$ cat src/rtl/keypad_pkg.sv
// keypad_pkg: FSM encoding, key_code field positions and row constants shared by keypad emulator and driver.
package keypad_pkg;
    typedef enum logic [2:0] {S_IDLE, S_BOUNCE_IN, S_HOLD, S_BOUNCE_OUT, S_GAP} state_t;
    localparam int ROW_MSB = 3;
    localparam int COL_LSB = 0;
    localparam logic [3:0] ROW_IDLE = 4'b1111;
    function automatic logic [1:0] key_row(input logic [3:0] k);
        return k[ROW_MSB -: 2];
    endfunction
    function automatic logic [1:0] key_col(input logic [3:0] k);
        return k[COL_LSB +: 2];
    endfunction
endpackage

$ cat src/rtl/key_fifo.sv
// key_fifo: power-of-two depth synchronous FIFO with count/full/empty and async active-low reset.
module key_fifo #(
    parameter int DEPTH = 4,
    parameter int W = 4
) (
    input  logic         clk,
    input  logic         reset,
    input  logic         push,
    input  logic         pop,
    input  logic [W-1:0] din,
    output logic [W-1:0] dout,
    output logic         full,
    output logic         empty
);
    localparam int AW = $clog2(DEPTH);
    logic [AW-1:0] wr_q, wr_d, rd_q, rd_d;
    logic [AW:0]   count_q, count_d;
    logic [W-1:0]  mem_q [DEPTH];
    logic          do_push, do_pop;
    assign full    = count_q == (AW+1)'(DEPTH);
    assign empty   = count_q == '0;
    assign do_push = push && !full;
    assign do_pop  = pop && !empty;
    assign dout    = mem_q[rd_q];
    always_comb begin
        wr_d    = do_push ? wr_q + 1'b1 : wr_q;
        rd_d    = do_pop ? rd_q + 1'b1 : rd_q;
        count_d = count_q + (AW+1)'(do_push) - (AW+1)'(do_pop);
    end
    always_ff @(posedge clk or negedge reset) begin
        if (!reset) begin
            wr_q    <= '0;
            rd_q    <= '0;
            count_q <= '0;
        end else begin
            wr_q    <= wr_d;
            rd_q    <= rd_d;
            count_q <= count_d;
        end
    end
    always_ff @(posedge clk) begin
        if (do_push) mem_q[wr_q] <= din;
    end
endmodule

$ cat src/rtl/keypad_emulator.sv
// keypad_emulator: 4x4 matrix keypad responder that replays queued key codes as timed presses with optional bounce.
module keypad_emulator
    import keypad_pkg::*;
#(
    parameter int PRESS_CYCLES  = 25_000_000,
    parameter int GAP_CYCLES    = 25_000_000,
    parameter int BOUNCE_CYCLES = 50_000,
    parameter int BOUNCE_HALF   = 5_000,
    parameter int DEPTH         = 4,
    parameter int CNT_W         = 25
) (
    input  logic       clk,
    input  logic       reset,
    input  logic       key_valid,
    input  logic [3:0] key_code,
    output logic       key_ready,
    input  logic [3:0] col,
    output logic [3:0] fila,
    output logic       busy,
    output logic       key_done
);
    localparam logic [CNT_W-1:0] P_LAST = CNT_W'(PRESS_CYCLES - 1);
    localparam logic [CNT_W-1:0] G_LAST = CNT_W'(GAP_CYCLES - 1);
    localparam logic [CNT_W-1:0] B_LAST = CNT_W'(BOUNCE_CYCLES - 1);
    localparam logic [CNT_W-1:0] H_LAST = CNT_W'(BOUNCE_HALF - 1);
    state_t           state_q, state_d;
    logic [CNT_W-1:0] cnt_q, cnt_d, hcnt_q, hcnt_d;
    logic [3:0]       cur_key_q, cur_key_d, head;
    logic             contact_q, contact_d, key_done_q, key_done_d, busy_q, busy_d;
    logic             push, pop, full, empty, wrap;
    key_fifo #(.DEPTH(DEPTH), .W(4)) u_fifo (
        .clk(clk), .reset(reset), .push(push), .pop(pop), .din(key_code),
        .dout(head), .full(full), .empty(empty)
    );
    assign key_ready = !full;
    assign push      = key_valid && key_ready;
    assign busy      = busy_q;
    assign key_done  = key_done_q;
    assign wrap      = hcnt_q == H_LAST;
    // Zero-latency switch: only the pressed key's column can pull its row low.
    assign fila = (contact_q && !col[key_col(cur_key_q)]) ? ~(4'b0001 << key_row(cur_key_q)) : ROW_IDLE;
    always_comb begin
        state_d    = state_q;
        cnt_d      = cnt_q + 1'b1;
        hcnt_d     = wrap ? '0 : hcnt_q + 1'b1;
        contact_d  = contact_q;
        cur_key_d  = cur_key_q;
        key_done_d = 1'b0;
        pop        = 1'b0;
        case (state_q)
            S_IDLE: begin
                cnt_d     = '0;
                hcnt_d    = '0;
                contact_d = 1'b0;
                if (!empty) begin
                    pop       = 1'b1;
                    cur_key_d = head;
                    contact_d = 1'b1;
                    state_d   = (BOUNCE_CYCLES == 0) ? S_HOLD : S_BOUNCE_IN;
                end
            end
            S_BOUNCE_IN: begin
                contact_d = contact_q ^ wrap;
                if (cnt_q == B_LAST) begin
                    state_d   = S_HOLD;
                    cnt_d     = '0;
                    contact_d = 1'b1;
                end
            end
            S_HOLD: begin
                if (cnt_q == P_LAST) begin
                    state_d   = (BOUNCE_CYCLES == 0) ? S_GAP : S_BOUNCE_OUT;
                    cnt_d     = '0;
                    hcnt_d    = '0;
                    contact_d = 1'b0;
                end
            end
            S_BOUNCE_OUT: begin
                contact_d = contact_q ^ wrap;
                if (cnt_q == B_LAST) begin
                    state_d   = S_GAP;
                    cnt_d     = '0;
                    contact_d = 1'b0;
                end
            end
            S_GAP: begin
                if (cnt_q == G_LAST) begin
                    state_d    = S_IDLE;
                    cnt_d      = '0;
                    key_done_d = 1'b1;
                end
            end
            default: state_d = S_IDLE;
        endcase
        busy_d = (state_q != S_IDLE) || !empty || push;
    end
    always_ff @(posedge clk or negedge reset) begin
        if (!reset) begin
            state_q    <= S_IDLE;
            cnt_q      <= '0;
            hcnt_q     <= '0;
            contact_q  <= 1'b0;
            cur_key_q  <= '0;
            key_done_q <= 1'b0;
            busy_q     <= 1'b0;
        end else begin
            state_q    <= state_d;
            cnt_q      <= cnt_d;
            hcnt_q     <= hcnt_d;
            contact_q  <= contact_d;
            cur_key_q  <= cur_key_d;
            key_done_q <= key_done_d;
            busy_q     <= busy_d;
        end
    end
endmodule

$ cat config.mk
export PLATFORM = asap7
export DESIGN_NAME = keypad_emulator
export DESIGN_NICKNAME = d
export VERILOG_FILES = /design/src/rtl/keypad_pkg.sv /design/src/rtl/key_fifo.sv /design/src/rtl/keypad_emulator.sv
export SDC_FILE = /design/constraint.sdc
export NUM_CORES = 1
export LEC_CHECK = 0
export BUFFER_PORTS_ARGS = -buffer_cell BUFx4_ASAP7_75t_R
export CAP_MARGIN = 20
export CORE_UTILIZATION = 45
export CORNER = TC
export CTS_CLUSTER_SIZE = 28
export DETAILED_ROUTE_END_ITERATION = 8
export GPL_TIMING_DRIVEN = 0
export SKIP_LAST_GASP = 1
export SYNTH_ARGS = -nofsm -noshare
export SYNTH_HDL_FRONTEND = slang
export SYNTH_SLANG_ARGS = --single-unit
$ cat constraint.sdc
# times in ps, capacitances in fF
create_clock -name clk -period 760 [get_ports clk]
set_clock_uncertainty 10 [all_clocks]
set_input_delay 0 -clock clk [delete_from_list [all_inputs] [get_ports clk]]
set_output_delay 0 -clock clk [all_outputs]
set_load 2 [all_outputs]
==> impl.org, run 1 <==
** Placement
- The count of buffers added on input and output ports is 17.
- After detailed placement, the design holds a cell count of 584.
- Dpl cell area :: 68.04 um^2
- The congestion estimate from routability-driven global placement came to 0.5303.
- Detailed-placement wirelength estimate :: 693.7 um

** Setup path
- Peak fanout along the critical path :: 10
- Reg2reg path depth :: 7
- Sequence of cells on the critical path :: OR5x1 -> OR3x2 -> OR2x2 -> BUFx6f -> OR4x1 -> XOR2x2 -> AND2x4
- R2R Path Start :: cnt_q[1]
- Data on the critical path arrives at its endpoint at 425 ps.
- Category of the most critical setup path :: reg2reg
- Reg2Reg Capture Point :: cnt_q[18]
- Family of cells with the greatest summed delay on the critical path :: simple AND/OR/NAND/NOR gates
- For the worst setup path, the data required time is 797 ps.
- In this run the register-to-register setup slack is 372 ps.
- The worst setup path is captured at a flip-flop.
- For this design, the slowest cell found on the critical path is DFFASRHQNx1.
- The largest single stage delay on the critical path is 80 ps.
- Count of buffering cells on the critical path with inverters included :: 1
- Crit path launch type :: flip-flop

** Clocking
- Number of buffers added by the clock tree synthesis step :: 9
- The clock tree synthesis step divided the H-tree into 3 levels.
- No sink is reached through more buffers than the 2 on the longest clock path.
- Counting every sink on the clock net gives 83.
- The tree is rooted in a BUFx4.
- Later-pin clock latency in the skew report :: 64 ps
- Clock-pin slew of the registers on the worst-case setup and hold paths :: 25 ps
- Clock tree from TritonCTS :: done

** Synthesis
- The netlist uses 35 different library cells.
- Syn Std Cell Area :: 60.97 um^2
- Summed over its instances, the top area cell type makes up 41.65% of the synthesized netlist area.
- The synthesized design spends more area on one cell type than any other, namely DFFASRHQNx1.
- The most used flip-flop cell after synthesis is DFFASRHQNx1.
- Yosys warning count :: 1
- After technology mapping, the gate count stands at 417.
- Of all flip-flops after synthesis, the portion carrying an async set or reset was 80.72%.
- Largest cells by area after synthesis :: DFFASRHQNx1 42%, NAND2x1 7.9%, DFFHQNx1 7.7%, AND3x1 6.9%, OR3x1 2.9%
- Post-Synthesis Mean Instance Area :: 0.1462 um^2
- Part of the Yosys area used for sequential elements :: 49.31%
- After synthesis the netlist holds a flip-flop and latch count of 83.

** Floorplan
- The core region is 131.7 um^2.
- For this configuration, the core starts out at a cell density of 46.31%.
- The die covers 186.1 um^2.
- In this run the core area contains 42 standard-cell rows.
- Number of top-level pins :: 18
- Horiz. Die Dim :: 13.64 um
- The die is 13.64 um tall.

** Timing
- Worst Tran Pin Value :: 122.9 ps
- For this run, the top clock speed supported by timing is 2576 MHz.
- Sum of negative setup slack :: 0 ps
- The routed design could run at a clock period as short as 388.1 ps.
- Across all hold checks on the routed design, the worst slack comes to 8.658 ps.
- The max-slew violation count came to 0.
- Final hold violations :: 0
- Setup repair after global routing left no endpoint under its margin.
- Ratio of final minimum period to clock period :: 51.07%
- Final-report setup violation count :: 0
- Headroom to the max-slew limit came out at 61.58%.

** GRT
- In the global route stage, overall resource usage came out at 7.179%.
- Pin count of the biggest net entering global routing :: 68
- Global-route wire length before repair :: 1707 um
- The total overflow left after global routing is 0.
- Via count of the first global-routing pass :: 3,789

** Finish
- Share of final-layout standard cells stronger than drive strength 1 :: 28.33%
- The filler cells instantiated in the layout total 759.
- Number of standard cells in the layout, taps in and fillers out :: 624
- Compared with the post-synthesis result, the final layout area differs by 17.05%.
- For this run, the post-layout net count is 547.
- The finished cells cover 71.37 um^2.
- Area used by multi-input combinational logic :: 28.14 um^2
- Across the whole layout, storage elements account for 30.06 um^2.
- Count of antenna diodes in the layout :: 0

** Route
- The detailed router finished its first iteration with 82 violations.
- The detail route stage leaves a number of antenna-violating nets equal to 0.
- The routed design has 1002 um of wire.
- Post-route DRC violation count :: 0
- Average via count per standard cell :: 6.308
- Via total after detailed routing :: 3,936
- For this run, the detailed router's first-pass iteration total came to 3.
- Wire per inst :: 1.606 um

** Run status
- The run finished with clean final reports.

** Min path
- The tightest min-delay check is of the in2reg type.
- In this run the most critical hold path is launched from key_code[0].
- Hold path endpoint :: u_fifo.mem_q[1][0]
- Counting instances, the worst hold path has a depth of 5.

** Pwr
- Final Total Pwr :: 384.1 uW
- Summed over all cells, the static leakage comes to 51.84 nW.
- Power density normalized to cell area :: 5382 nW/um^2
- Worst ir drop on vdd :: 1.887 mV

** Run
- Max cap viols :: 0
cell usage after synthesis, types with 6 or more instances:
cell	count
XNOR2x2	9
NAND2x1	55
OR3x1	20
XOR2x2	7
DFFHQNx1	16
AND4x1	9
OAI21x1	8
BUFx2	12
OR4x1	10
AND5x1	6
OA21x2	11
INVx1	35
AND2x2	17
OR2x2	17
DFFASRHQNx1	67
NOR2x1	17
AO21x1	18
AND3x1	48
OA211x2	10
worst max path at each step:
stage / from / endpoint / slack [ps] / cells past startpoint
floorplan: hcnt_q[0] / hcnt_q[24] / 395 / 6
global placement: cnt_q[1] / cnt_q[18] / 379 / 7
detailed placement: cnt_q[1] / cnt_q[18] / 378 / 7
CTS: cnt_q[1] / cnt_q[18] / 372 / 7
global route: cnt_q[1] / cnt_q[18] / 362 / 7
finish: cnt_q[1] / cnt_q[18] / 372 / 7
per-layer routing:
layer  vias to the layer above  wire length [um]  track usage (%)
M7                           -                 0                0
M6                           0                 0                0
M5                           0                27            2.674
M4                          27                55            1.684
M3                         127               477            13.85
M2                        2198               441            17.06
M1                        1584                 -                -
kinds of logic after synthesis:
family,share of synthesized area (%)
AO/OA/AOI/OAI,8.704
XOR/XNOR,4.209
adder cells (fa/ha/maj),0.5500
buffers and inverters,4.472
flip-flops,49.31
other,0.07174
AND/OR/NAND/NOR,32.69
tightest hold or removal path, stage by stage:
cell and delay [ps]:
BUFx2 15, BUFx2 17, BUFx4 24, BUFx2 21
AO21x1 22
registers in the layout (all words and copies together), names as in the netlist:
name and flops:
cur_key_q 4, busy 1, u_fifo.mem_q 16, u_fifo.count_q 3, contact_q 1, cnt_q 25, hcnt_q 25, state_q 3
u_fifo.wr_q 2, u_fifo.rd_q 2, key_done 1
repair_timing:
action                    CTS  global route
setup buffers               0             0
hold buffers               24             0
hold endpoints to repair   87             0
cell type report:
cell class                      count  area share (%)
Inverter                           35           2.145
Tie cell                           67           4.106
Multi-Input combinational cell    283           39.43
Tap cell                           84           3.432
Buffer                             15           1.675
Timing Repair Buffer               41           5.026
Sequential cell                    83           42.12
Clock inverter                      2          0.2043
Clock buffer                       14           1.859
placed cells by master, fill, tap and decap left out, drive strengths merged, types with 7 or more instances in the layout:
| master | netlist | layout |
|---|---|---|
| AND2 | 19 | 19 |
| OA21 | 11 | 11 |
| XNOR2 | 9 | 9 |
| INV | 35 | 37 |
| XOR2 | 7 | 7 |
| AND4 | 9 | 9 |
| TIEHI | 1 | 67 |
| OR3 | 21 | 21 |
| NOR2 | 17 | 17 |
| OR4 | 12 | 12 |
| AND5 | 7 | 7 |
| OA211 | 10 | 10 |
| DFFASRHQN | 67 | 67 |
| DFFHQN | 16 | 16 |
| BUF | 15 | 70 |
| OAI21 | 8 | 8 |
| OR2 | 19 | 19 |
| NAND2 | 55 | 55 |
| AO21 | 18 | 18 |
| AND3 | 48 | 48 |
per-stage QoR:
stage / setup slack (ps) / utilization, %
2_1_floorplan: 394.7 / -
3_3_place_gp: 378.8 / 51.68
3_5_place_dp: 378.2 / 51.68
4_1_cts: 372.3 / 54.21
5_1_grt: 362.4 / 54.21
6_report: 371.9 / 54.21
power by group:
part	switching [mW]	internal [mW]	leakage [nW]
Sequential	0.0300	0.151	14.3
Combinational	0.0550	0.0763	35.9
Clock	0.0422	0.0299	1.64
Total	0.127	0.257	51.8
(Power assumes the default switching activity.)
==> run 2, diff against run 1 <==
clock period = 385 ps   (was 760 ps; I/O delays follow)
==> run 2 against run 1 <==
Combinational power increased by 110%. Critical path depth unchanged. Non-clock buffer count increased by 7. Fmax increased by 3.6%. Via count increased by 0.30%. Clock power increased by 97%. Total power increased by 100%. Setup slack got worse by 360 ps. Global-route usage increased by 0.062 points.
==> impl.org, run 2 (synthesized netlist as in run 1, its figures left out) <==
** Timing
- The worst slew slack as a fraction of its limit was 57.43% (-4.2 points).
- The max-slew violation count is 0 (unchanged).
- The transition at the pin with the smallest max-transition slack was 136.2 ps (+13.29 ps).
- FMAX :: 2668 MHz (+3.6%)
- Final worst-path setup slack :: 10.20 ps (-361.7 ps)
- Setup repair after global routing left no endpoint under its margin.
- Worst hold slack :: 8.578 ps (-0.07931 ps)
- The minimum clock period after layout was 374.8 ps (-13.34 ps).
- The final sum of negative setup slack came to 0 ps (unchanged).
- The ratio of final minimum period to clock period is 97.35% (+46 points).
- Final-report setup violation count :: 0 (unchanged)
- Final hold violations :: 0 (unchanged)

** Finish
- Count of antenna diodes in the layout :: 0 (unchanged)
- The largest registers in the layout are cnt_q (25), hcnt_q (25), u_fifo.mem_q (16).
- Share of final-layout standard cells stronger than drive strength 1 :: 29.25% (+0.92 points)
- Fillcell total :: 759 (unchanged)
- The final-stage net count is 554 (+1.3%).
- Most frequent cells in the layout :: 67 x DFFASRHQNx1, 67 x TIEHIx1, 55 x NAND2x1, 48 x AND3x1, 39 x BUFx2
- Compared with the post-synthesis result, the final layout area differs by 18.05%.

** Clocking
- Clock-pin slew of the registers on the worst-case setup and hold paths :: 25 ps (about the same)
- Root Buffer Master :: BUFx4
- Number of buffers added by the clock tree synthesis step :: 9 (unchanged)
- Clock tree buffer depth :: 2 (unchanged)
- Clock tree from TritonCTS :: done
- Deepest level of the CTS H-tree :: 3 (unchanged)
- The clock network latency to the later pin of the worst-skew pair was 64 ps (about the same).
- Number of sinks driven by the clock tree :: 83 (unchanged)

** Pwr
- The design internal power came to 517.2 uW (+100%).
- Switching power share of the total :: 32.93% (-0.18 points)
- The logic gate share of total power is 36.1% (+1.9 points).
- The share of total power in sequential cells is 45.5% (-1.5 points).
- The static leakage was 52.57 nW (+1.4%).
- The switching component of the power came to 254.0 uW (+100%).
- The power density over the cells is 10,710 nW/um^2 (+99%).
- Worst ir drop on vdd :: 3.734 mV (+98%)
- Fraction of power consumed by the clock network :: 18.4% (-0.4 points)

** GRT
- Global-route wire length before repair :: 1721 um (+0.82%)
- Pin count of the biggest net entering global routing :: 68 (unchanged)
- The overall overflow remaining after global route is 0 (unchanged).
- The number of global-route vias before repair came to 3,815 (+0.69%).
- Overall global routing resource usage :: 7.241% (+0.062 points)

** Setup path
- The largest driver fanout on the critical path is 10 (unchanged).
- The data required time of the worst path was 421 ps (-376 ps).
- The signal on the critical path passes through OR5x1 -> OR3x2 -> OR2x2 -> BUFx6f -> OR4x1 -> XOR2x2 -> AND2x4.
- Category of the most critical setup path :: reg2reg
- STA classifies the critical path endpoint as a flip-flop.
- STA classifies the critical path startpoint as a flip-flop.
- Endpoint arrival time on the critical path :: 411 ps (-14 ps)
- Largest stage delay, worst path :: 71 ps (-9 ps)
- For this design, the slowest cell found on the critical path is DFFASRHQNx1.

** Floorplan
- The number of core rows came to 42 (unchanged).
- Horiz. Die Dim :: 13.64 um (unchanged)
- Starting utilization of the core area :: 46.31% (unchanged)
- Die footprint :: 186.1 um^2 (unchanged)
- The area inside the core boundary is 131.7 um^2 (unchanged).
- Number of top-level pins :: 18 (unchanged)
- The die boundary height came to 13.64 um (unchanged).

** Run
- The number of max-capacitance violations reported came to 0 (unchanged).

** Route
- Wire per inst :: 1.597 um (-0.52%)
- Final WL :: 1008 um (+0.60%)
- Number of antenna-violating nets in the routed design :: 0 (unchanged)
- The DRC violation total after the first TritonRoute iteration was 79 (-3.7%).
- The detailed-route DRC error count came to 0 (unchanged).
- The count of vias placed by the detailed router was 3,948 (+0.30%).
- Detailed Routing Iterations Pass 1 :: 4 (+1)
- The detailed-route vias per instance was 6.257 (-0.81%).

** Min path
- The path class of the tightest hold or removal check is in2reg.

** Placement
- The HPWL reported at the end of detailed placement is 693.7 um (unchanged).
- Final weighted congestion of routability-driven global placement :: 0.5303 (unchanged)
- The port buffer count is 17 (unchanged).
- Worst-case setup slack after placement :: 3.179 ps (-375.0 ps)

** Run status
- The flow ran to the end, and the final reports show no timing, DRC or antenna violations.
## run 2: cell types whose count changed in the layout (fill, tap and decap cells not counted)
cell   change
BUFx3      +7
## run 2: area by class of cell
class                      instances  area (um^2)  share of cell area (%)
multi-input combinational        283        28.14                   39.09
buffer                            15        1.196                   1.661
inverter                          35        1.531                   2.127
clock inverter                     2       0.1458                  0.2026
tap                               84        2.449                   3.403
tie                               67        2.931                   4.071
sequential                        83        30.06                   41.77
clock buffer                      14        1.327                   1.843
timing repair buffer              48        4.199                   5.833
## run 2: final timing paths
| check | start | end | slack, ps | depth (start not counted) |
|---|---|---|---|---|
| worst min register to register | u_fifo.mem_q[3][3] | u_fifo.mem_q[3][3] | 56 | 2 |
| worst min-delay path | key_code[0] | u_fifo.mem_q[1][0] | 9 | 5 |
| min in group asynchronous | reset | hcnt_q[6] | 12 | 6 |
| max in group asynchronous | reset | cnt_q[8] | 300 | 6 |
| worst max-delay path | cnt_q[4] | cnt_q[18] | 10 | 7 |
| worst max register to register | cnt_q[4] | cnt_q[18] | 10 | 7 |
## run 2: per-layer routing
metal | wire (um) | global-route usage [%] | vias to the layer above
M1 | - | - | 1598
M2 | 440 | 17.06 | 2194
M3 | 486 | 14.11 | 129
M4 | 52 | 1.684 | 27
M5 | 27 | 2.674 | 0
M6 | 0 | 0 | 0
M7 | 0 | 0 | -
## run 2: stage by stage
stage / total power, mW / instance area, um^2 / util [%] / instances
2_1_floorplan: 0.5766 / 63.86 / - / 483
3_3_place_gp: 0.6078 / 68.04 / 51.68 / 584
3_5_place_dp: 0.6115 / 68.04 / 51.68 / 584
4_1_cts: 0.7680 / 71.72 / 54.47 / 628
5_1_grt: 0.8035 / 71.98 / 54.67 / 631
6_report: 0.7713 / 71.98 / 54.67 / 631
## run 2: repair_timing
item | 4_1_cts | 5_1_grt
setup buffers | 4 | 3
endpoints found under the hold margin | 87 | 0
hold buffers | 24 | 0
endpoints found under the setup margin | 2 | 2
pin swaps | 0 | 0
cloned | 0 | 0
## run 2: power by group through the flow
stage | Combinational, mW | Sequential, mW | Clock, mW
floorplan | 0.221 | 0.356 | 0
global placement | 0.245 | 0.363 | 0
detailed placement | 0.248 | 0.364 | 0
CTS | 0.269 | 0.353 | 0.145
global route | 0.295 | 0.356 | 0.153
finish | 0.278 | 0.351 | 0.142
## run 2: critical path, delay by kind of cell, from the launching register on
kind / cells / cell delay (ps)
DFF: 1 / 71
and+or+nand+nor: 5 / 213
buffers and inverters: 1 / 21
xor gates and xnor gates: 1 / 40
